`config.mk`:
```
export PLATFORM = asap7
export DESIGN_NAME = arq_flow_engine_mlt
export DESIGN_NICKNAME = d
export VERILOG_FILES = /design/src/rtl/arq_flow_engine_mlt.sv
export SDC_FILE = /design/constraint.sdc
export NUM_CORES = 1
export LEC_CHECK = 0
export BUFFER_PORTS_ARGS = -buffer_cell BUFx3_ASAP7_75t_R
export CORE_ASPECT_RATIO = 1.2
export CORE_MARGIN = 3
export CORE_UTILIZATION = 30
export CORNER = BC
export CTS_CLUSTER_DIAMETER = 8
export DETAILED_ROUTE_END_ITERATION = 16
export SKIP_LAST_GASP = 1
export SYNTH_ARGS = -nofsm -noshare
export SYNTH_HDL_FRONTEND = slang
export SYNTH_SLANG_ARGS = --single-unit
```
`constraint.sdc`:
```
# times in ps, capacitances in fF
create_clock -name clk_6M -period 1040 [get_ports clk_6M]
set_input_delay 0 -clock clk_6M [delete_from_list [all_inputs] [get_ports clk_6M]]
set_output_delay 0 -clock clk_6M [all_outputs]
set_load 2 [all_outputs]
```
`src/rtl/arq_flow_engine_mlt.sv`:
```
// arq_flow_engine_mlt: per-LT ARQ/SEQN/flow engine with retransmit limit and flush timeout.
// Optional build macro ARQ_STATS_EN adds stat_clr_p and the stat_retx/stat_flush/stat_reject counters.
module arq_flow_engine_mlt #(
    parameter int NLT    = 8,
    parameter int LTW    = 3,
    parameter int RETX_W = 4,
    parameter int FLT_W  = 12
) (
    input  logic              clk_6M,
    input  logic              rstz,
    input  logic              conn_new_p,
    input  logic [LTW-1:0]    conn_lt,
    input  logic              slot_p,
    input  logic              rx_endp,
    input  logic              rx_hdr_ok,
    input  logic              rx_lt_addressed,
    input  logic [LTW-1:0]    rx_lt,
    input  logic              rx_data,
    input  logic              rx_nodata,
    input  logic              rx_seqn,
    input  logic              rx_arqn,
    input  logic              rx_flow,
    input  logic              rx_crc_ok,
    input  logic              rx_buf_empty,
    input  logic              tx_req_p,
    input  logic [LTW-1:0]    tx_lt,
    input  logic              tx_data,
    input  logic [RETX_W-1:0] retx_max,
    input  logic [FLT_W-1:0]  flush_to,
    output logic [NLT-1:0]    tx_arqn,
    output logic [NLT-1:0]    tx_seqn,
    output logic [NLT-1:0]    seqn_old,
    output logic [NLT-1:0]    src_flow,
    output logic              rsp_flow,
    output logic              send_new_p,
    output logic              send_old_p,
    output logic              send_zero_p,
    output logic              flush_evt_p
`ifdef ARQ_STATS_EN
    ,
    input  logic              stat_clr_p,
    output logic [15:0]       stat_retx,
    output logic [15:0]       stat_flush,
    output logic [15:0]       stat_reject
`endif
);
    localparam logic [1:0] IDLE    = 2'd0;
    localparam logic [1:0] OUTST   = 2'd1;
    localparam logic [1:0] FLUSHED = 2'd2;
    logic [NLT-1:0]    tx_arqn_q, tx_arqn_d, tx_seqn_q, tx_seqn_d;
    logic [NLT-1:0]    seqn_old_q, seqn_old_d, src_flow_q, src_flow_d, ack_q, ack_d;
    logic [1:0]        state_q [NLT];
    logic [1:0]        state_d [NLT];
    logic [RETX_W-1:0] retx_q [NLT];
    logic [RETX_W-1:0] retx_d [NLT];
    logic [FLT_W-1:0]  tmr_q [NLT];
    logic [FLT_W-1:0]  tmr_d [NLT];
    logic              send_new_q, send_new_d, send_old_q, send_old_d;
    logic              send_zero_q, send_zero_d, flush_evt_q, flush_evt_d;
    logic              rx_hit, rx_dat, rx_acc, rx_ign, tx_in, tx_ack;
    logic [1:0]        tx_st;
    assign tx_arqn     = tx_arqn_q;
    assign tx_seqn     = tx_seqn_q;
    assign seqn_old    = seqn_old_q;
    assign src_flow    = src_flow_q;
    assign rsp_flow    = rx_buf_empty;
    assign send_new_p  = send_new_q;
    assign send_old_p  = send_old_q;
    assign send_zero_p = send_zero_q;
    assign flush_evt_p = flush_evt_q;
    // Next state: flush/timer first, then RX (so TX sees a same-cycle ack), then TX, then connection init wins.
    always_comb begin
        tx_arqn_d   = tx_arqn_q;
        tx_seqn_d   = tx_seqn_q;
        seqn_old_d  = seqn_old_q;
        src_flow_d  = src_flow_q;
        ack_d       = ack_q;
        state_d     = state_q;
        retx_d      = retx_q;
        tmr_d       = tmr_q;
        flush_evt_d = 1'b0;
        for (int l = 0; l < NLT; l++) begin
            if (state_q[l] == OUTST && ((retx_max != '0 && retx_q[l] == retx_max) ||
                                        (flush_to != '0 && tmr_q[l] >= flush_to))) begin
                state_d[l]  = FLUSHED;
                flush_evt_d = 1'b1;
            end
            if (state_q[l] == OUTST && slot_p && tmr_q[l] != '1)
                tmr_d[l] = tmr_q[l] + FLT_W'(1);
        end
        rx_hit = rx_endp & rx_hdr_ok & rx_lt_addressed & (int'(rx_lt) < NLT);
        rx_dat = rx_data & ~rx_nodata;
        rx_acc = rx_dat & (rx_seqn != seqn_old_q[rx_lt]) & rx_crc_ok;
        rx_ign = rx_dat & (rx_seqn == seqn_old_q[rx_lt]);
        if (rx_hit) begin
            tx_arqn_d[rx_lt]  = rx_acc | rx_ign;
            seqn_old_d[rx_lt] = rx_acc ? rx_seqn : seqn_old_q[rx_lt];
            src_flow_d[rx_lt] = rx_flow;
            ack_d[rx_lt]      = rx_arqn;
        end
        tx_in       = tx_req_p & tx_data & (int'(tx_lt) < NLT);
        tx_st       = state_d[tx_lt];
        tx_ack      = ack_d[tx_lt];
        send_old_d  = tx_in & (tx_st == OUTST) & ~tx_ack;
        send_zero_d = tx_in & (tx_st == FLUSHED);
        send_new_d  = tx_req_p & ~send_old_d & ~send_zero_d;
        if (tx_in && !send_old_d) begin
            tx_seqn_d[tx_lt] = ~tx_seqn_q[tx_lt];
            state_d[tx_lt]   = OUTST;
            retx_d[tx_lt]    = '0;
            tmr_d[tx_lt]     = '0;
            ack_d[tx_lt]     = 1'b0;
        end
        if (send_old_d && retx_q[tx_lt] != '1)
            retx_d[tx_lt] = retx_q[tx_lt] + RETX_W'(1);
        if (conn_new_p && int'(conn_lt) < NLT) begin
            tx_arqn_d[conn_lt]  = 1'b0;
            tx_seqn_d[conn_lt]  = 1'b1;
            seqn_old_d[conn_lt] = 1'b0;
            src_flow_d[conn_lt] = 1'b1;
            ack_d[conn_lt]      = 1'b0;
            state_d[conn_lt]    = IDLE;
            retx_d[conn_lt]     = '0;
            tmr_d[conn_lt]      = '0;
        end
    end
    // State registers; SEQN and remote FLOW come out of reset as all-ones.
    always_ff @(posedge clk_6M or negedge rstz) begin
        if (!rstz) begin
            tx_arqn_q   <= '0;
            tx_seqn_q   <= '1;
            seqn_old_q  <= '0;
            src_flow_q  <= '1;
            ack_q       <= '0;
            state_q     <= '{default: IDLE};
            retx_q      <= '{default: '0};
            tmr_q       <= '{default: '0};
            send_new_q  <= 1'b0;
            send_old_q  <= 1'b0;
            send_zero_q <= 1'b0;
            flush_evt_q <= 1'b0;
        end else begin
            tx_arqn_q   <= tx_arqn_d;
            tx_seqn_q   <= tx_seqn_d;
            seqn_old_q  <= seqn_old_d;
            src_flow_q  <= src_flow_d;
            ack_q       <= ack_d;
            state_q     <= state_d;
            retx_q      <= retx_d;
            tmr_q       <= tmr_d;
            send_new_q  <= send_new_d;
            send_old_q  <= send_old_d;
            send_zero_q <= send_zero_d;
            flush_evt_q <= flush_evt_d;
        end
    end
`ifdef ARQ_STATS_EN
    logic [15:0] stat_retx_q, stat_flush_q, stat_reject_q;
    assign stat_retx   = stat_retx_q;
    assign stat_flush  = stat_flush_q;
    assign stat_reject = stat_reject_q;
    // Wrapping event counters over retransmits, flushes and rejected receptions.
    always_ff @(posedge clk_6M or negedge rstz) begin
        if (!rstz) begin
            stat_retx_q   <= '0;
            stat_flush_q  <= '0;
            stat_reject_q <= '0;
        end else if (stat_clr_p) begin
            stat_retx_q   <= '0;
            stat_flush_q  <= '0;
            stat_reject_q <= '0;
        end else begin
            stat_retx_q   <= stat_retx_q + 16'(send_old_q);
            stat_flush_q  <= stat_flush_q + 16'(flush_evt_q);
            stat_reject_q <= stat_reject_q + 16'(rx_hit & ~rx_acc & ~rx_ign);
        end
    end
`endif
endmodule

```
`asap7_excerpts/config.mk`:
```
# Excerpt of asap7/config.mk
# The design's config.mk overrides what is set with ?=.
export DONT_USE_CELLS          = *x1p*_ASAP7* *xp*_ASAP7*
export DONT_USE_CELLS          += SDF* ICG*
export IO_PLACER_H             ?= M4
export IO_PLACER_V             ?= M5
export MIN_ROUTING_LAYER       ?= M2
export MIN_CLK_ROUTING_LAYER   ?= M4
export MAX_ROUTING_LAYER       ?= M7
```
`asap7_excerpts/tech.lef`:
```
# Excerpt of asap7/lef/asap7_tech_1x_201209.lef
LAYER M2
  TYPE ROUTING ;
  DIRECTION HORIZONTAL ;
  WIDTH 0.018 ;
  PITCH 0.045 0.036 ;
END M2
LAYER M3
  TYPE ROUTING ;
  DIRECTION VERTICAL ;
  PITCH 0.036 ;
  WIDTH 0.018 ;
END M3
LAYER M4
  TYPE ROUTING ;
  DIRECTION HORIZONTAL ;
  PITCH 0.048 ;
  WIDTH 0.024 ;
END M4
LAYER M5
  TYPE ROUTING ;
  DIRECTION VERTICAL ;
  PITCH 0.048 ;
  WIDTH 0.024 ;
END M5
LAYER M6
  TYPE ROUTING ;
  DIRECTION HORIZONTAL ;
  PITCH 0.064 ;
  WIDTH 0.032 ;
END M6
LAYER M7
  TYPE ROUTING ;
  DIRECTION VERTICAL ;
  PITCH 0.064 ;
  WIDTH 0.032 ;
  TYPE ROUTING ;
  DIRECTION VERTICAL ;
END M7
# Excerpt of asap7/lef/asap7sc7p5t_28_R_1x_220121a.lef
SITE asap7sc7p5t
  CLASS CORE ;
  SIZE 0.054 BY 0.270 ;
END asap7sc7p5t
```
`asap7_excerpts/setRC.tcl`:
```
# Excerpt of asap7/setRC.tcl
# kohm/um and fF/um, for estimates until the routed wires are extracted.
set_layer_rc -layer M2 -resistance 4.62311E-02 -capacitance 1.84542E-01
set_layer_rc -layer M3 -resistance 3.63251E-02 -capacitance 1.53955E-01
set_layer_rc -layer M4 -resistance 2.03083E-02 -capacitance 1.89434E-01
set_layer_rc -layer M5 -resistance 1.93005E-02 -capacitance 1.71593E-01
set_layer_rc -layer M6 -resistance 1.18619E-02 -capacitance 1.76146E-01
set_layer_rc -layer M7 -resistance 1.25311E-02 -capacitance 1.47030E-01
set_wire_rc -signal -resistance 3.23151E-02 -capacitance 1.73323E-01
set_wire_rc -clock -resistance 5.13971E-02 -capacitance 1.44549E-01
```
`asap7_excerpts/cells.lib`:
```
/* Parts of the Liberty data used for synthesis and timing (excerpt, values as in the source).
   Cells: for some kinds of gate, the type with the most total area after synthesis (run 1). It also
   covers part of the worst setup path after layout (run 1). Some of that path's arcs have their
   delay table, in full. Where several tables fit an arc's edges, the slowest sets its delay; tables
   that set no delay on this path are left out. The other tables are samples, cut to their first
   index points. Units and nominal conditions, the same in each file, are given once. Everything
   else is left out. */
/* asap7/lib/NLDM/asap7sc7p5t_AO_RVT_FF_nldm_211120.lib.gz */
library (asap7sc7p5t_AO_RVT_FF_nldm_211120) {
  delay_model : table_lookup;
  capacitive_load_unit (1,ff);
  leakage_power_unit : "1pW";
  time_unit : "1ps";
  voltage_unit : "1V";
  nom_temperature : 0;
  nom_voltage : 0.77;
  operating_conditions (PVT_0P77V_0C) {
    process : 1;
    temperature : 0;
    voltage : 0.77;
  }
  lu_table_template (delay_template_7x7_x1) {
    variable_1 : input_net_transition;
    variable_2 : total_output_net_capacitance;
  }
  cell (AOI211x1_ASAP7_75t_R) {
    area : 0.17496;
    pin (Y) {
      direction : output;
      function : "(!A1 * !B * !C) + (!A2 * !B * !C)";
      timing () {
        related_pin : "B";
        timing_sense : negative_unate;
        timing_type : combinational;
        when : "(!A1 * A2 * !C)";
        cell_rise (delay_template_7x7_x1) {
          index_1 ("5, 10, 20, 40, 80, 160, 320");
          index_2 ("0.72, 1.44, 2.88, 5.76, 11.52, 23.04, 46.08");
          values ( \
            "9.34377, 12.1395, 17.6404, 28.5354, 50.2681, 93.6737, 180.503", \
            "10.4852, 13.2972, 18.8207, 29.7336, 51.4898, 94.9293, 181.749", \
            "12.3582, 15.5187, 21.1629, 32.1186, 53.8118, 97.3441, 184.162", \
            "15.0348, 18.7888, 25.3818, 36.9332, 58.7543, 102.183, 188.991", \
            "18.7279, 23.4425, 31.3286, 45.1184, 68.4211, 111.756, 198.486", \
            "24.017, 29.9978, 40.1711, 57.068, 84.7081, 131.072, 218.229", \
            "31.5209, 39.2544, 52.1239, 73.6015, 108.132, 162.845, 256.548" \
          );
        }
      }
    }
    pin (A1) {
      direction : input;
      capacitance : 0.91577;
    }
    pin (A2) {
      direction : input;
      capacitance : 0.997;
    }
    pin (B) {
      direction : input;
      capacitance : 0.975073;
    }
    pin (C) {
      direction : input;
      capacitance : 1.05968;
    }
  }
}
/* asap7/lib/NLDM/asap7sc7p5t_OA_RVT_FF_nldm_211120.lib.gz */
library (asap7sc7p5t_OA_RVT_FF_nldm_211120) {
  lu_table_template (delay_template_7x7_x1) {
    variable_1 : input_net_transition;
    variable_2 : total_output_net_capacitance;
  }
  cell (OA211x2_ASAP7_75t_R) {
    area : 0.11664;
    pin (Y) {
      direction : output;
      function : "(A1 * B * C) + (A2 * B * C)";
      timing () {
        related_pin : "C";
        timing_sense : positive_unate;
        timing_type : combinational;
        when : "(A1 * A2 * B)";
        cell_fall (delay_template_7x7_x1) {
          index_1 ("5, 10, 20, 40, 80, 160, 320");
          index_2 ("1.44, 2.88, 5.76, 11.52, 23.04, 46.08, 92.16");
          values ( \
            "27.1437, 30.0481, 34.6625, 42.3958, 56.3538, 83.3534, 137.074", \
            "28.6706, 31.5883, 36.2155, 43.9349, 57.895, 84.929, 138.605", \
            "31.9513, 34.8739, 39.486, 47.2416, 61.2327, 88.2592, 141.959", \
            "39.046, 41.9706, 46.5695, 54.2892, 68.2576, 95.2904, 148.977", \
            "51.105, 54.2167, 59.0118, 66.8086, 80.8461, 107.709, 161.442", \
            "68.6112, 72.0345, 77.2663, 85.5249, 99.8177, 126.838, 180.398", \
            "94.7547, 98.6063, 104.514, 113.382, 128.08, 155.176, 208.584" \
          );
        }
      }
    }
    pin (A1) {
      direction : input;
      capacitance : 0.541166;
    }
    pin (A2) {
      direction : input;
      capacitance : 0.570419;
    }
    pin (B) {
      direction : input;
      capacitance : 0.437017;
    }
    pin (C) {
      direction : input;
      capacitance : 0.447261;
    }
  }
}
/* asap7/lib/NLDM/asap7sc7p5t_SIMPLE_RVT_FF_nldm_211120.lib.gz */
library (asap7sc7p5t_SIMPLE_RVT_FF_nldm_250407) {
  cell (AND3x1_ASAP7_75t_R) {
    area : 0.08748;
    cell_leakage_power : 64.4823;
    leakage_power () {
      value : 64.4823;
    }
    pin (Y) {
      direction : output;
      function : "(A * B * C)";
    }
    pin (A) {
      direction : input;
      capacitance : 0.653322;
    }
    pin (B) {
      direction : input;
      capacitance : 0.612447;
    }
    pin (C) {
      direction : input;
      capacitance : 0.645417;
    }
  }
  cell (NAND2x1_ASAP7_75t_R) {
    area : 0.08748;
    cell_leakage_power : 73.0228;
    leakage_power () {
      value : 73.0228;
    }
    pin (Y) {
      direction : output;
      function : "(!A) + (!B)";
    }
    pin (A) {
      direction : input;
      capacitance : 1.07898;
    }
    pin (B) {
      direction : input;
      capacitance : 1.08055;
    }
  }
  cell (OR3x1_ASAP7_75t_R) {
    area : 0.08748;
    cell_leakage_power : 72.8067;
    leakage_power () {
      value : 72.8067;
    }
    pin (Y) {
      direction : output;
      function : "(A) + (B) + (C)";
    }
    pin (A) {
      direction : input;
      capacitance : 0.653695;
    }
    pin (B) {
      direction : input;
      capacitance : 0.613187;
    }
    pin (C) {
      direction : input;
      capacitance : 0.646268;
    }
  }
  cell (XOR2x2_ASAP7_75t_R) {
    area : 0.16038;
    cell_leakage_power : 157.72;
    leakage_power () {
      value : 157.72;
    }
    pin (Y) {
      direction : output;
      function : "(A * !B) + (!A * B)";
    }
    pin (A) {
      direction : input;
      capacitance : 0.995826;
    }
    pin (B) {
      direction : input;
      capacitance : 1.08174;
    }
  }
}
/* asap7/lib/NLDM/asap7sc7p5t_SEQ_RVT_FF_nldm_220123.lib */
library (asap7sc7p5t_SEQ_RVT_FF_nldm_220123) {
  lu_table_template (delay_template_7x7) {
    variable_1 : input_net_transition;
    variable_2 : total_output_net_capacitance;
  }
  power_lut_template (passive_power_template_7x1) {
    variable_1 : input_transition_time;
  }
  cell (DFFASRHQNx1_ASAP7_75t_R) {
    area : 0.37908;
    leakage_power () {
      value : 190.671;
    }
    pin (QN) {
      direction : output;
      function : "IQN";
      timing () {
        related_pin : "CLK";
        timing_sense : non_unate;
        timing_type : rising_edge;
        cell_rise (delay_template_7x7) {
          index_1 ("5, 10, 20, 40, 80, 160, 320");
          index_2 ("0.72, 1.44, 2.88, 5.76, 11.52, 23.04, 46.08");
          values ( \
            "36.9439, 40.4758, 46.3054, 55.9834, 72.4464, 103.23, 163.707", \
            "38.459, 42.001, 47.8334, 57.5094, 74.0094, 104.727, 165.441", \
            "41.1668, 44.7092, 50.5411, 60.2201, 76.7139, 107.432, 168.159", \
            "45.1073, 48.6359, 54.4694, 64.1477, 80.6348, 111.372, 172.001", \
            "50.24, 53.786, 59.6159, 69.2883, 85.7843, 116.456, 177.253", \
            "56.9003, 60.432, 66.263, 75.9417, 92.3965, 123.158, 183.723", \
            "64.9872, 68.507, 74.3301, 83.9773, 100.474, 131.281, 191.669" \
          );
        }
      }
    }
    pin (CLK) {
      direction : input;
      capacitance : 0.503152;
      internal_power () {
        when : "(!D * !RESETN * !SETN * !QN)";
        rise_power (passive_power_template_7x1) {
          index_1 ("5, 10, 20");
          values ( \
            "0.3345, 0.32966, 0.324972" \
          );
        }
      }
    }
    pin (D) {
      direction : input;
      capacitance : 0.623429;
    }
    pin (RESETN) {
      direction : input;
      capacitance : 0.802909;
    }
    pin (SETN) {
      direction : input;
      capacitance : 1.16446;
    }
    ff (IQN,IQNN) {
      clear : "!SETN";
      clocked_on : "CLK";
      next_state : "!D";
      preset : "!RESETN";
    }
  }
}
```
# Word-level counts from Yosys, hierarchy flattened
# Cells that the tools add are included.
word_totals:
  in_bits: 41
  regBits: 188
  elab_cells: 267
op_classes:
  add_sub_neg: 9
  order_cmp: 18
  n_bitwise: 41
  n_eq_ne: 29
  n_mux: 79
  n_reduce_logical: 58
op_table:
  columns: ["op", "n"]
  rows:
  - ["bitwise AND 96 bit", 2]
  - ["two-way mux 96 bit", 2]
  - ["inverter 96 bit", 2]
  - ["two-way mux 12 bit", 10]
  - ["adder 12 x 1 -> 12 bit, second input constant", 8]
  - [">= comparator 12 bit", 8]
  - ["two-way mux 32 bit", 3]
  - ["!= test 12 bit, second input constant", 8]
  - ["two-way mux 8 bit", 11]
  - ["demux 12 bit (select 3 bit)", 2]
  - ["bitwise AND 32 bit", 2]
  - ["inverter 32 bit", 2]
  - ["logical AND 1 bit", 47]
  - ["bitwise AND 8 bit", 5]
  - ["bitwise mux 8 bit", 5]
  - ["bitwise mux 32 bit", 1]
  - ["== test 4 bit", 8]
  - ["two-way mux 16 bit", 2]
  - ["demux 4 bit (select 3 bit)", 2]
  - ["two-way mux 2 bit", 12]
  - ["inverter 8 bit", 3]
  - ["OR 8 bit", 3]
  - ["== test 2 x 1 -> 1 bit, second input constant", 9]
  - ["bitwise AND 16 bit", 1]
  - ["25 further kinds", 76]

# Longest topological paths before layout
# Gate-level depths: netlist (run 1).
logic_depth:
  word_depth: 18
  ltp_mapped: 15
  mapped_depth_nobuf: 10

# Worst setup path before layout (run 1)
# Ideal clock, no wire load.
synth_timing:
  path_type: "register to register"
  from: "reg tmr_q[91] in the netlist's numbering"
  to: "reg state_q[14] in the netlist's numbering"
  arrival_ps: 327.9
  setup_slack_ps: 697.4
  path_buffers: 3
  stages_incl_launch_ff: 14
  path_cell_list: "DFFASRHQNx1 > BUFx2 > XNOR2x2 > OR5x1 > AOI211x1 > OA31x2 > NOR3x1 > OR5x1 > OA31x2 > AO21x2 > BUFx3 > BUFx6f > OAI22x1 > AND2x2"
synth_lines:
  columns: ["item", "line", "rtl"]
  rows:
  - ["start, declared", "56", "logic [FLT_W-1:0] tmr_q [NLT];"]
  - ["start signal, assigned", "150", "tmr_q <= tmr_d;"]
  - ["end signal, assigned", "148", "state_q <= state_d;"]
  - ["end, declared", "52", "logic [1:0] state_q [NLT];"]

# Final worst setup path (run 1)
layout_timing:
  from: "reg tmr_q[91] in the netlist's numbering"
  to: "reg ack_q[4]"
layout_via:
  elab_chain_cells: 16
layout_lines:
  columns: ["item", "line", "rtl"]
  rows:
  - [">= comparator 12 bit (*)", "84", "(flush_to != '0 && tmr_q[l] >= flush_to))) begin"]
  - ["logical AND 1 bit (*)", "84", null]
  - ["logical OR 1 bit (*)", "83", "if (state_q[l] == OUTST && ((retx_max != '0 && retx_q[l] == retx_max) ||"]
  - ["logical AND 1 bit (*)", "83", null]
  - ["two-way mux 2 bit (*)", "83", null]
  - ["binary-select mux 2 bit (select 3 bit) (*)", "102", "tx_st = state_d[tx_lt];"]
  - ["two-way mux 2 bit (not written as such) (*) (2 in a row)", "102", null]
  - ["== test 2 x 1 -> 1 bit (*)", "104", "send_old_d = tx_in & (tx_st == OUTST) & ~tx_ack;"]
  - ["bitwise AND 1 bit (*) (2 in a row)", "104", null]
  - ["zero test 1 bit (*)", "107", "if (tx_in && !send_old_d) begin"]
  - ["logical AND 1 bit (*)", "107", null]
  - ["two-way mux 8 bit (*)", "107", null]
  - ["bitwise AND 8 bit (no source line)", null, null]
  - ["two-way mux 8 bit (*)", "116", "if (conn_new_p && int'(conn_lt) < NLT) begin"]
  - ["via ack_d[4]", "51", "logic [NLT-1:0] seqn_old_q, seqn_old_d, src_flow_q, src_flow_d, ack_q, ack_d;"]
  - ["end signal, assigned", "147", "ack_q <= ack_d;"]
  - ["end, declared", "51", null]
# The timed path passes the listed nets; every way through them passes the cells marked *. The select of a mux whose other input is x is not followed.

# Use of the excerpt's cells after synthesis (run 1)
synth_cell_usage:
  columns: ["cell_type", "n", "area_um2"]
  rows:
  - ["DFFASRHQNx1", 188, 71.267]
  - ["XOR2x2", 55, 8.821]
  - ["NAND2x1", 99, 8.661]
  - ["OR3x1", 96, 8.398]
  - ["AND3x1", 94, 8.223]
  - ["OA211x2", 47, 5.482]
  - ["AOI211x1", 13, 2.274]
  - ["types not in the excerpt (39)", 816, 83.558]
  - ["all cells", 1408, 196.684]

# Slew, load and delay along the final worst setup path (run 1)
# With extracted wires. A load is pins plus wire; the timer also models wire resistance, so a delay can differ from the table's value at that load.
layout_path_start:
  path_type: "register to register"
  launch_clock_arrival_ps: 63.1
layout_path_arcs:
  columns: ["cell_type", "pins", "edges", "wire_delay_in_ps", "input_slew_ps", "load_fF", "arc_delay_ps", "out_arrival_ps"]
  rows:
  - ["DFFASRHQNx1", "CLK->QN", "rise->rise", 0.0, 11.3, 5.79, 57.8, 121.0]
  - ["XNOR2x2", "A->Y", "rise->fall", 0.2, 44.7, 1.74, 32.5, 153.7]
  - ["OR5x1", "E->Y", "fall->fall", 0.2, 10.4, 1.56, 35.9, 189.8]
  - ["AOI211x1", "B->Y", "fall->rise", 0.3, 16.1, 2.92, 20.2, 210.3]
  - ["OA31x2", "A1->Y", "rise->rise", 0.5, 33.3, 4.61, 34.2, 245.0]
  - ["NOR3x1", "C->Y", "rise->fall", 0.7, 20.0, 0.61, 13.6, 259.3]
  - ["OR5x1", "A->Y", "fall->fall", 0.0, 21.4, 2.87, 36.6, 296.0]
  - ["OA31x2", "A3->Y", "fall->fall", 0.8, 23.3, 6.41, 28.3, 325.0]
  - ["AO21x2", "A2->Y", "fall->fall", 0.5, 23.1, 57.21, 80.8, 406.2]
  - ["OA21x2", "A2->Y", "fall->fall", 22.0, 171.2, 14.12, 60.4, 488.7]
  - ["OA211x2", "C->Y", "fall->fall", 0.7, 43.9, 0.70, 38.7, 528.0]
layout_capture:
  arrival_ps: 528.1
  required_ps: 1096.0
  setup_slack_ps: 567.9

==> metrics.md, run 1 <==
| Metric | Value |
|---|---|
| Status | `finished, violations left` |
| Failing checks | `hold timing` |
| CP required | `about 1100 ps` |
| Synth area leader | `DFFASRHQNx1` |
| Worst Tran Pin Value | `roughly 220 ps` |
| PortBufs | `75` |
| Hold_ws | `-2.56 ps` |
| Hold crit path type | `input pin to asynchronous set/reset pin` |
| FFs w/ async S/R, synth | `1.00` |
| Crit Path Max Fanout | `59` |
| CTS tree | `done` |
| Congestion Overflow GR | `0` |
| Pre-Repair DR Iteration Count | `4` |
| M4 WL | `~600 microns` |
| Slowest CP cell | `AO21x2` |
| Fmax | `about 2100 MHz` |
| Syn Std Cell Area | `around 200 sq um` |
| I/O pins | `between 70 and 80` |
| Antenna-violating nets left | `0` |
| Crit Path Class | `flop to flop` |
| Warnings from Yosys | `1` |
| Synthesis-to-finish area growth | `14.1%` |
| Crit path capture type | `flop` |
| Number of global-route vias before repair | `around 13,000` |
| CP arrival | `528 ps` |
| Share of layout cells above drive strength 1 | `0.354` |
| MaxCap Viol Count | `0` |
| Seq/Total Area, Yosys | `0.362` |
| Period utilization | `0.454` |
| Bufs on Longest Clock Path | `2` |
| M3 wire length | `between 2000 and 3000 microns` |
| Max-slew violation count | `0` |
| Clock skew | `just over 9 ps` |
| Placer Congestion | `0.576` |
| Fin Setup TNS | `0 ps` |
| Clock root cell | `BUFx8` |
| Core area | `642 sq um` |
| Final hold vios | `2` |
| Yosys top cell area share | `0.362` |
| First-pass GRT wire length | `roughly 7800 microns` |
| Clock Latency Late Sink | `~67 ps` |
| PD cells | `between 4000 and 5000 nW/um^2` |
| Wire length on M2 | `approximately 1900 microns` |
| WL final | `approximately 5300 microns` |
| Worst-path clk slew | `around 12 ps` |
| Setup violations, final | `0` |
| H-tree lvl count | `4` |
| Critical Path Max Stage Delay | `81 ps` |
| Yosys reg bits | `roughly 190` |
| CP cell instances | `XNOR2x2 > OR5x1 > AOI211x1 > OA31x2 > NOR3x1 > OR5x1 > OA31x2 > AO21x2 > OA21x2 > OA211x2` |
| DP Wirelength | `between 3000 and 4000 microns` |
| Vias | `around 15,000` |
| Mean Syn Cell Area | `between 0.1 and 0.15 sq um` |
| Leak | `roughly 130 nW` |
| Final min period | `472 ps` |
| Site row count | `approximately 100` |
| DR DRC count | `0` |
| Clk sinks | `~190` |
| Final nets | `about 1,700` |
| Wire per inst | `~2.8 microns` |
| Vias per cell | `between 7 and 8` |
| Peak supply drop | `approximately 1.8 mV` |
| Most frequent cells in the layout | `188 x DFFASRHQNx1, 188 x TIEHIx1, 114 x INVx1` |
| Violation count after the first detailed-route iteration | `approximately 300` |
| Top cells by area, synth | `DFFASRHQNx1 36%, XOR2x2 4.5%, NAND2x1 4.4%, OR3x1 4.3%, AND3x1 4.2%` |
| Inserted Diodes | `0` |
| Die Y | `34.0 microns` |
| Largest net degree at the start of global routing | `approximately 100` |
| Final core utilization | `0.349` |
| DIE AREA | `~1000 sq um` |
| Main flop type after synthesis | `DFFASRHQNx1` |
| Total track usage | `0.0622` |
| Post-synthesis cell count | `1,408` |
| Total CTS buffers | `17` |
| RSZ-0062 raised after global routing | `no` |
| Hold buffers post-CTS | `approximately 80` |
| Post-CTS setup buffers | `0` |
| Worst slew margin | `0.305` |
| CP startpoint kind | `flop` |
| Initial core utilization | `0.306` |
| Library cells used by synthesis | `between 40 and 50` |
| Die width | `a little under 30 microns` |
## per-layer routing
metal / part of all wire / vias up / track usage
M1: - / 5341 / -
M2: 0.36 / 8665 / 0.136
M3: 0.50 / 927 / 0.127
M4: 0.11 / 95 / 0.0261
M5: 0.025 / 2 / 0.0133
M6: 0.00019 / 0 / 0
M7: 0 / - / 0
## metrics by stage
stage	setup WS [ps]	power (W)	area (sq um)	std cells
3_3_place_gp	593	0.000623	210	1789
2_1_floorplan	697	0.000573	205	1595
5_1_grt	561	0.000965	224	1900
6_report	568	0.000935	224	1900
4_1_cts	573	0.000937	224	1900
3_5_place_dp	591	0.000626	210	1789
## synth_stat cells, types with 2 or more instances
library cell  number
AND3x1            94
NOR3x1             5
AOI22x1            2
XNOR2x1            3
NOR2x1            24
MAJx2             11
AO32x1            13
OA33x2             5
AO22x1            23
INVx1            114
BUFx6f             9
NAND3x1            2
AOI211x1          13
BUFx4f             6
BUFx3             16
AND2x2            78
OAI22x1           17
AOI21x1           15
OR4x1             50
AO33x2             3
XNOR2x2           50
OA22x2            16
AO21x1            65
AND4x1            12
XOR2x1             3
NAND2x1           99
OR3x1             96
OA211x2           47
DFFASRHQNx1      188
AND3x4            18
OR2x2             49
OAI21x1           31
XOR2x2            55
BUFx2             54
AND2x4            16
AO221x1           11
OA31x2             3
OA21x2            59
OR5x1             19
AND5x1             8
## worst max-delay path: cells and delay by family, from the launching register on
| kind | cells | cell delay, ps |
|---|---|---|
| AOI/OAI and AO/OA | 6 | 263 |
| xor gates and xnor gates | 1 | 32 |
| and+or+nand+nor | 3 | 86 |
| DFF | 1 | 58 |
## path summary, 6_finish.rpt
kind                               from     endpoint  slack [ps]  depth (start not counted)
setup / recovery              tmr_q[91]     ack_q[4]         568                         10
hold / removal                     rstz    tmr_q[19]          -3                          5
hold reg to reg                ack_q[0]     ack_q[0]          48                          2
setup reg to reg              tmr_q[91]     ack_q[4]         568                         10
min in group clk_6M        rx_buf_empty     rsp_flow        0.04                          0
max in group asynchronous          rstz  src_flow[2]         924                          5
## flip-flops by register name, summed over array words and instances, names as in the netlist
name,flops
retx_q,32
seqn_old,8
send_new_p,1
src_flow,8
ack_q,8
flush_evt_p,1
tx_arqn,8
send_zero_p,1
tx_seqn,8
tmr_q,96
send_old_p,1
state_q,16
## kinds of logic (layout without fill, tap and decap cells)
kind of cell               count (synthesis)  count (layout)  synth area share
AOI/OAI and AO/OA                        325             325             0.194
xor gates and xnor gates                 111             111            0.0910
adders and majority gates                 11              11           0.00734
and+or+nand+nor                          571             571             0.281
other                                      1             188          0.000222
DFF                                      188             188             0.362
buffers and inverters                    201             302            0.0643
## power by group
| group | switching [W] | leakage [nW] | internal, W |
|---|---|---|---|
| Combinational | 0.000135 | 98.8 | 0.000169 |
| Clock | 0.000134 | 6.89 | 0.000167 |
| Sequential | 0.0000600 | 20.7 | 0.000269 |
## layout make-up
class / count / area [sq um]
fill: 2966 / 418
multi-input combinational: 1018 / 113
sequential: 188 / 71.3
timing repair buffer: 155 / 12.6
tie: 188 / 8.22
tap: 204 / 5.95
clock buffer: 19 / 5.66
inverter: 115 / 5.04
clock inverter: 13 / 2.92
No activity file was read; power rests on OpenSTA's default activity.
==> inputs of run 2 (changes only) <==
- ABC_AREA: default -> 1
- clock period: 1040 -> 470 ps (I/O delays scaled with it)
==> run 2 against run 1 <==
  * The run now ends clean
  * Power increased to 2.5 times the previous value
  * Worst setup slack got worse by 520 ps
  * Maximum frequency increased by 11%
  * Sequential power increased by 130%
  * Routed wire length increased by 9.0%
  * Cell area increased by 20%
  * Critical path depth increased by 8
  * Die area increased by 18%
  * Critical path type unchanged
  * Clock power increased by 120%
  * Critical endpoint is now ack_q[3]
  * Utilization decreased by 0.92 points
  * Register-to-register slack got worse by 520 ps
==> metrics.md, run 2 <==
| Metric | Value |
|---|---|
| Yosys reg bits | `188 (unchanged)` |
| Vias | `17,100 (+14%)` |
| Wire per inst | `2.28 microns (-18%)` |
| Largest regs | `tmr_q (96), retx_q (32), state_q (16)` |
| Placer Congestion | `0.573 (-0.64%)` |
| M3 wire length | `2980 microns (+14%)` |
| DIE AREA | `1180 sq um (+18%)` |
| CP arrival | `474 ps (-54 ps)` |
| Top cells by count, synth | `309 x NOR2x1, 299 x INVx1, 227 x NAND2x1` |
| I/O pins | `78 (unchanged)` |
| First-pass GRT wire length | `8690 microns (+12%)` |
| Final nets | `2,257 (+31%)` |
| Most common cell after layout, fill and taps aside | `NOR2x1` |
| PD cells | `8700 nW/um^2 (+110%)` |
| Violation count after the first detailed-route iteration | `279 (-6.1%)` |
| Crit Path Max Fanout | `16 (-73%)` |
| DP Wirelength | `4310 microns (+18%)` |
| Antenna-violating nets left | `0 (unchanged)` |
| Final min period | `427 ps (-45.5 ps)` |
| Most frequent cells in the layout | `309 x NOR2x1, 299 x INVx1, 227 x NAND2x1` |
| Max-slew violation count | `0 (unchanged)` |
| Sw Share | `0.402 (+0.0506)` |
| Largest net degree at the start of global routing | `81 (-21%)` |
| Synth area leader | `DFFASRHQNx1` |
| WL final | `5720 microns (+9.0%)` |
| Post-DP Area | `257 sq um (+22%)` |
| Congestion Overflow GR | `0 (unchanged)` |
| Seq/Total Area, Yosys | `0.295 (-0.0669)` |
| Slowest CP cell | `DFFASRHQNx1` |
| Leak | `151 nW (+19%)` |
| Warnings from Yosys | `1 (unchanged)` |
| Period utilization | `0.908 (+0.454)` |
| CP cell instances | `XOR2x2 > NAND2x1 > NOR2x1 > NAND2x1 > NOR2x1 > OAI21x1 > AOI21x1 > NOR2x1 > NAND2x1 > NAND2x1 > NOR2x1 > NAND2x1 > AOI21x1 > BUFx3 > NAND2x1 > NAND2x2 > NOR2x1 > BUFx2` |
| Clock Latency Late Sink | `63 ps (-3 ps)` |
| Top cells by area, synth | `DFFASRHQNx1 30%, NOR2x1 11%, XOR2x2 10%, NAND2x1 8.2%, AOI21x1 6.9%` |
| Status | `completed` |
| MaxCap Viol Count | `0 (unchanged)` |
| Worst-path clk slew | `12 ps (about the same)` |
| Total CTS buffers | `17 (unchanged)` |
| Share of layout cells above drive strength 1 | `0.224 (-0.130)` |
| Crit path capture type | `flop` |
| Total track usage | `0.0581 (-0.00407)` |
| Wire length on M2 | `2120 microns (+11%)` |
| Peak supply drop | `3.57 mV (+93%)` |
| Synthesis-to-finish area growth | `12.0%` |
| Top reg by flops | `tmr_q` |
| Yosys top cell area share | `0.295 (-0.0669)` |
| Post-synthesis cell count | `1,954 (+39%)` |
| Worst Tran Pin Value | `202 ps (-21.0 ps)` |
| CP required | `517 ps (-579 ps)` |
| Syn Std Cell Area | `241 sq um (+23%)` |
| Clock network power share | `0.283 (-0.040)` |
| Fmax | `2340 MHz (+11%)` |
| Number of global-route vias before repair | `15,700 (+17%)` |
| Inserted Diodes | `0 (unchanged)` |
| Site row count | `114 (+12%)` |
| Die width | `31.9 microns (+8.5%)` |
| Core area | `794 sq um (+24%)` |
| Sequential share of power | `0.320 (-0.032)` |
| CP startpoint kind | `flop` |
| Post-Layout Inst Area | `270 sq um (+20%)` |
| Power Internal | `0.00140 W (+130%)` |
| Most numerous cell in the Yosys netlist | `NOR2x1` |
| Post-CTS sizing | `0` |
| M4 WL | `541 microns (-9.5%)` |
| Crit Path Class | `flop to flop` |
| Main flop type after synthesis | `DFFASRHQNx1` |
| CTS tree | `done` |
| Die Y | `37.1 microns (+8.8%)` |
| Sw Pwr | `0.000945 W (+190%)` |
| PortBufs | `75 (unchanged)` |
| RSZ-0062 raised after global routing | `no` |
| Fill cells | `3,748 (+26%)` |
| Buf/Inv on CP | `2 (+2)` |
| H-tree lvl count | `4 (unchanged)` |
| Power Total | `0.00235 W (+150%)` |
| Vias per cell | `6.80 (-14%)` |
| Setup violations, final | `0 (unchanged)` |
| Hold crit path type | `input pin to output port` |
| Max FFs per register | `96 (unchanged)` |
| CP delay by family, top | `simple AND/OR/NAND/NOR gates` |
| Pre-Repair DR Iteration Count | `4 (unchanged)` |
| Comb pwr share | `0.397 (+0.072)` |
| Worst slew margin | `0.370 (+0.0655)` |
| Clock root cell | `BUFx8` |
| Final hold vios | `0 (-2)` |
| Library cells used by synthesis | `35 (-24%)` |
| FFs w/ async S/R, synth | `1.00 (unchanged)` |
| Fin Setup TNS | `0 ps (unchanged)` |
| Most common cell on crit path | `NAND2x1` |
| Bufs on Longest Clock Path | `2 (unchanged)` |
| Clock skew | `5.64 ps (-3.50 ps)` |
| Mean Syn Cell Area | `0.123 sq um (-12%)` |
| Clk sinks | `188 (unchanged)` |
| Critical Path Max Stage Delay | `59 ps (-22 ps)` |
| DR DRC count | `0 (unchanged)` |
| Initial core utilization | `0.304 (-0.00254)` |
==> run 2: changes by cell type in the layout (fill, tap and decap cells not counted), sizes merged, moves of 19 or more <==
cell and delta:
NOR2 +285, INV +188, NAND2 +135, AOI21 +128
XOR2 +97, OR3 -93, OAI21 +81, AND3 -48
AND2 -44, OA211 -44, OR2 -44, OA21 -38
OR4 -32, AO22 -19
==> run 2: power groups by stage <==
| stage | clock (W) | sequential (W) | combinational (W) |
|---|---|---|---|
| detailed placement | 0 | 0.000760 | 0.000916 |
| global placement | 0 | 0.000758 | 0.000910 |
| CTS | 0.000677 | 0.000751 | 0.000935 |
| floorplan | 0 | 0.000728 | 0.000807 |
| finish | 0.000666 | 0.000751 | 0.000932 |
| global route | 0.000695 | 0.000759 | 0.000976 |
==> run 2: routing by layer <==
layer  up-vias  share of wire  global-route usage
M1        6457              -                   -
M2        9803           0.37               0.125
M3         774           0.52               0.124
M4          56          0.095              0.0210
M5           0          0.015              0.0100
M6           0              0                   0
M7           -              0                   0
==> run 2: layout make-up <==
cell class | instances | area, sq um | area share
flip-flops and latches | 188 | 71.3 | 0.264
clock inverters | 13 | 2.29 | 0.00847
inverters | 300 | 13.2 | 0.0488
well taps | 286 | 8.34 | 0.0309
repair buffers | 168 | 13.7 | 0.0507
multi-input cells | 1353 | 147 | 0.546
tie cells | 188 | 8.22 | 0.0304
clock buffers | 19 | 5.66 | 0.0209
==> run 2: what timing repair did <==
action	4_1_cts	5_1_grt
hold buffers	73	0
setup buffers	0	0
endpoints found under the hold margin	116	0
==> run 2: stage by stage <==
step / std cells / hold WS (ps) / setup WS [ps] / utilization
2_1_floorplan: 2141 / -25.8 / 122 / -
3_3_place_gp: 2410 / 0.0412 / 67.3 / 0.323
3_5_place_dp: 2410 / 0.0412 / 64.4 / 0.323
4_1_cts: 2515 / 0.0412 / 45.0 / 0.340
5_1_grt: 2515 / 0.0855 / 28.9 / 0.340
6_report: 2515 / 0.0566 / 43.5 / 0.340
==> run 2: path summary, 6_finish.rpt <==
check,end,start,cells past startpoint,slack [ps]
max in group asynchronous,tx_seqn[3],rstz,5,390
hold / removal,rsp_flow,rx_buf_empty,0,0.06
hold reg to reg,state_q[11],state_q[11],1,45
setup / recovery,ack_q[3],tmr_q[95],18,43
setup reg to reg,ack_q[3],tmr_q[95],18,43
min in group asynchronous,retx_q[23],rstz,5,11
==> run 2: cell families (layout without fill, tap and decap cells) <==
group,after synthesis,count (layout),synth area share
AND/OR/NAND/NOR,744,744,0.283
other,1,188,0.000181
AO/OA/AOI/OAI,397,397,0.186
XOR/XNOR,212,212,0.141
buffers and inverters,412,500,0.0935
flip-flops,188,188,0.295
==> inputs of run 3 (changes only) <==
- ABC_AREA: 1 -> default
==> run 3 against run 2 <==
  * The run now ends with hold timing unresolved
  * Register-to-register slack gained 7 ps
  * Final cell count fell by 24%
  * Worst setup slack better by 6.9 ps
  * Via count shrank 12%
  * Clock skew up 4.3 ps
  * Power shrank 12%
==> metrics.md, run 3 (same netlist as run 1, synthesis figures left out) <==
| Metric | Value |
|---|---|
| Status | `finished, violations left` |
| Failing checks | `hold timing` |
| Core area | `642 sq um (-19%)` |
| CTS tree | `done` |
| Clock root cell | `BUFx8` |
| Site row count | `102 (-11%)` |
| DIE AREA | `1000 sq um (-15%)` |
| Vias per cell | `7.88 (+16%)` |
| Wire per inst | `2.78 microns (+22%)` |
| CP startpoint kind | `flop` |
| Crit Path Class | `flop to flop` |
| Die Y | `34.0 microns (-8.1%)` |
| Fmax | `2380 MHz (+1.6%)` |
| Worst-path clk slew | `11 ps (about the same)` |
| I/O pins | `78 (unchanged)` |
| CP cell instances | `XNOR2x2 > OR5x1 > AOI211x1 > OA31x2 > NOR3x1 > OR5x1 > OA31x2 > AO21x2 > BUFx3 > NOR2x1 > OA33x2 > BUFx2` |
| Synthesis-to-finish area growth | `14.0%` |
| Critical Path Max Stage Delay | `58 ps (about the same)` |
| Hold crit path type | `input pin to asynchronous set/reset pin` |
| Final min period | `420 ps (-6.89 ps)` |
| Max FFs per register | `96 (unchanged)` |
| Crit Path Max Fanout | `31 (+15)` |
| DP Wirelength | `3750 microns (-13%)` |
| Setup WS post-layout | `50.3 ps (+6.89 ps)` |
| Violation count after the first detailed-route iteration | `369 (+32%)` |
| H-tree lvl count | `4 (unchanged)` |
| Pre-Repair DR Iteration Count | `4 (unchanged)` |
| Vias | `15,000 (-12%)` |
| Worst Tran Pin Value | `230 ps (+28.1 ps)` |
| Die width | `29.4 microns (-7.9%)` |
| Congestion Overflow GR | `0 (unchanged)` |
| Worst reg-to-reg path cell count | `12 (-6)` |
| CP arrival | `467 ps (-6 ps)` |
| RSZ-0062 raised after global routing | `no` |
| Final nets | `1,728 (-23%)` |
| Post-CTS sizing | `0 (unchanged)` |
| Largest net degree at the start of global routing | `82 (+1.2%)` |
| Post-route insts no fill | `1,903 (-24%)` |
| Hold_ws | `-0.299 ps (-0.356 ps)` |
| Clk sinks | `188 (unchanged)` |
| Largest regs | `tmr_q (96), retx_q (32), state_q (16)` |
| Period utilization | `0.893 (-0.0147)` |
| Top reg by flops | `tmr_q` |
| Clock skew | `9.94 ps (+4.30 ps)` |
| Crit path capture type | `flop` |
| Most frequent cells in the layout | `188 x DFFASRHQNx1, 188 x TIEHIx1, 114 x INVx1` |
| Leak | `127 nW (-16%)` |
| MaxCap Viol Count | `0 (unchanged)` |
| Initial core utilization | `0.306 (+0.00254)` |
| Bufs on Longest Clock Path | `2 (unchanged)` |
| CP required | `518 ps (about the same)` |
| Antenna-violating nets left | `0 (unchanged)` |
| Number of global-route vias before repair | `13,500 (-14%)` |
| Clock Latency Late Sink | `68 ps (+4 ps)` |
| DR DRC count | `0 (unchanged)` |
| First-pass GRT wire length | `7830 microns (-9.9%)` |
| Slowest CP cell | `DFFASRHQNx1` |
| Final hold vios | `1 (+1)` |
| Setup violations, final | `0 (unchanged)` |
| Fin Setup TNS | `0 ps (unchanged)` |
| Inserted Diodes | `0 (unchanged)` |
| WL final | `5280 microns (-7.7%)` |
| Post-CTS setup buffers | `0 (unchanged)` |
| PD cells | `9250 nW/um^2 (+6.4%)` |
| Hold buffers post-CTS | `74 (+1.4%)` |
| Share of layout cells above drive strength 1 | `0.356 (+0.131)` |
| # placed instances | `1,798 (-25%)` |
| Total track usage | `0.0627 (+0.00457)` |
| Total CTS buffers | `17 (unchanged)` |
| Pre-CTS setup slack | `74.1 ps (+9.68 ps)` |
| PortBufs | `75 (unchanged)` |
| Worst slew margin | `0.282 (-0.0878)` |
| Placer Congestion | `0.580 (+1.2%)` |
| Max-slew violation count | `0 (unchanged)` |
| Peak supply drop | `3.29 mV (-7.8%)` |
run 3: path summary, 6_finish.rpt:
| check | start | endpoint | slack (ps) |
|---|---|---|---|
| min reg2reg | tmr_q[83] | tmr_q[83] | 47 |
| max in group asynchronous | rstz | tx_arqn[0] | 379 |
| max reg2reg | tmr_q[91] | state_q[6] | 50 |
| max | tmr_q[91] | state_q[6] | 50 |
| min | rstz | tmr_q[16] | -0.3 |
| min in group clk_6M | rx_buf_empty | rsp_flow | 0.04 |
run 3: metal layers:
metal,wire (microns),track usage
M7,0,0
M2,1910,0.132
M6,0,0
M3,2680,0.131
M5,172,0.0166
M4,520,0.0242
run 3: area by class of cell:
class	count	area, sq um
flip-flops and latches	188	71.3
well taps	204	5.95
clock buffers	20	5.95
fillers	2986	418
inverters	115	5.04
tie cells	188	8.22
multi-input cells	1018	113
clock inverters	11	2.04
repair buffers	159	13.0
run 3: worst max-delay path: cells and delay by family, from the launching register on:
| kind | cells | cell delay (ps) |
|---|---|---|
| xor+xnor | 1 | 32 |
| flops | 1 | 58 |
| compound gates | 5 | 143 |
| buf+inv | 2 | 53 |
| simple gates | 4 | 108 |
run 3: through the flow:
step | power (W) | hold WS [ps] | cell area [sq um] | util
2_1_floorplan | 0.00127 | -25.8 | 205 | -
3_3_place_gp | 0.00138 | 0.0412 | 211 | 0.328
3_5_place_dp | 0.00139 | 0.0412 | 211 | 0.328
4_1_cts | 0.00208 | 0.0412 | 224 | 0.349
5_1_grt | 0.00214 | 0.0520 | 224 | 0.349
6_report | 0.00207 | -0.299 | 224 | 0.349
run 3: where the power goes:
part	switching [W]	internal, W
clock network	0.000287	0.000385
logic	0.000299	0.000373
registers	0.000134	0.000596
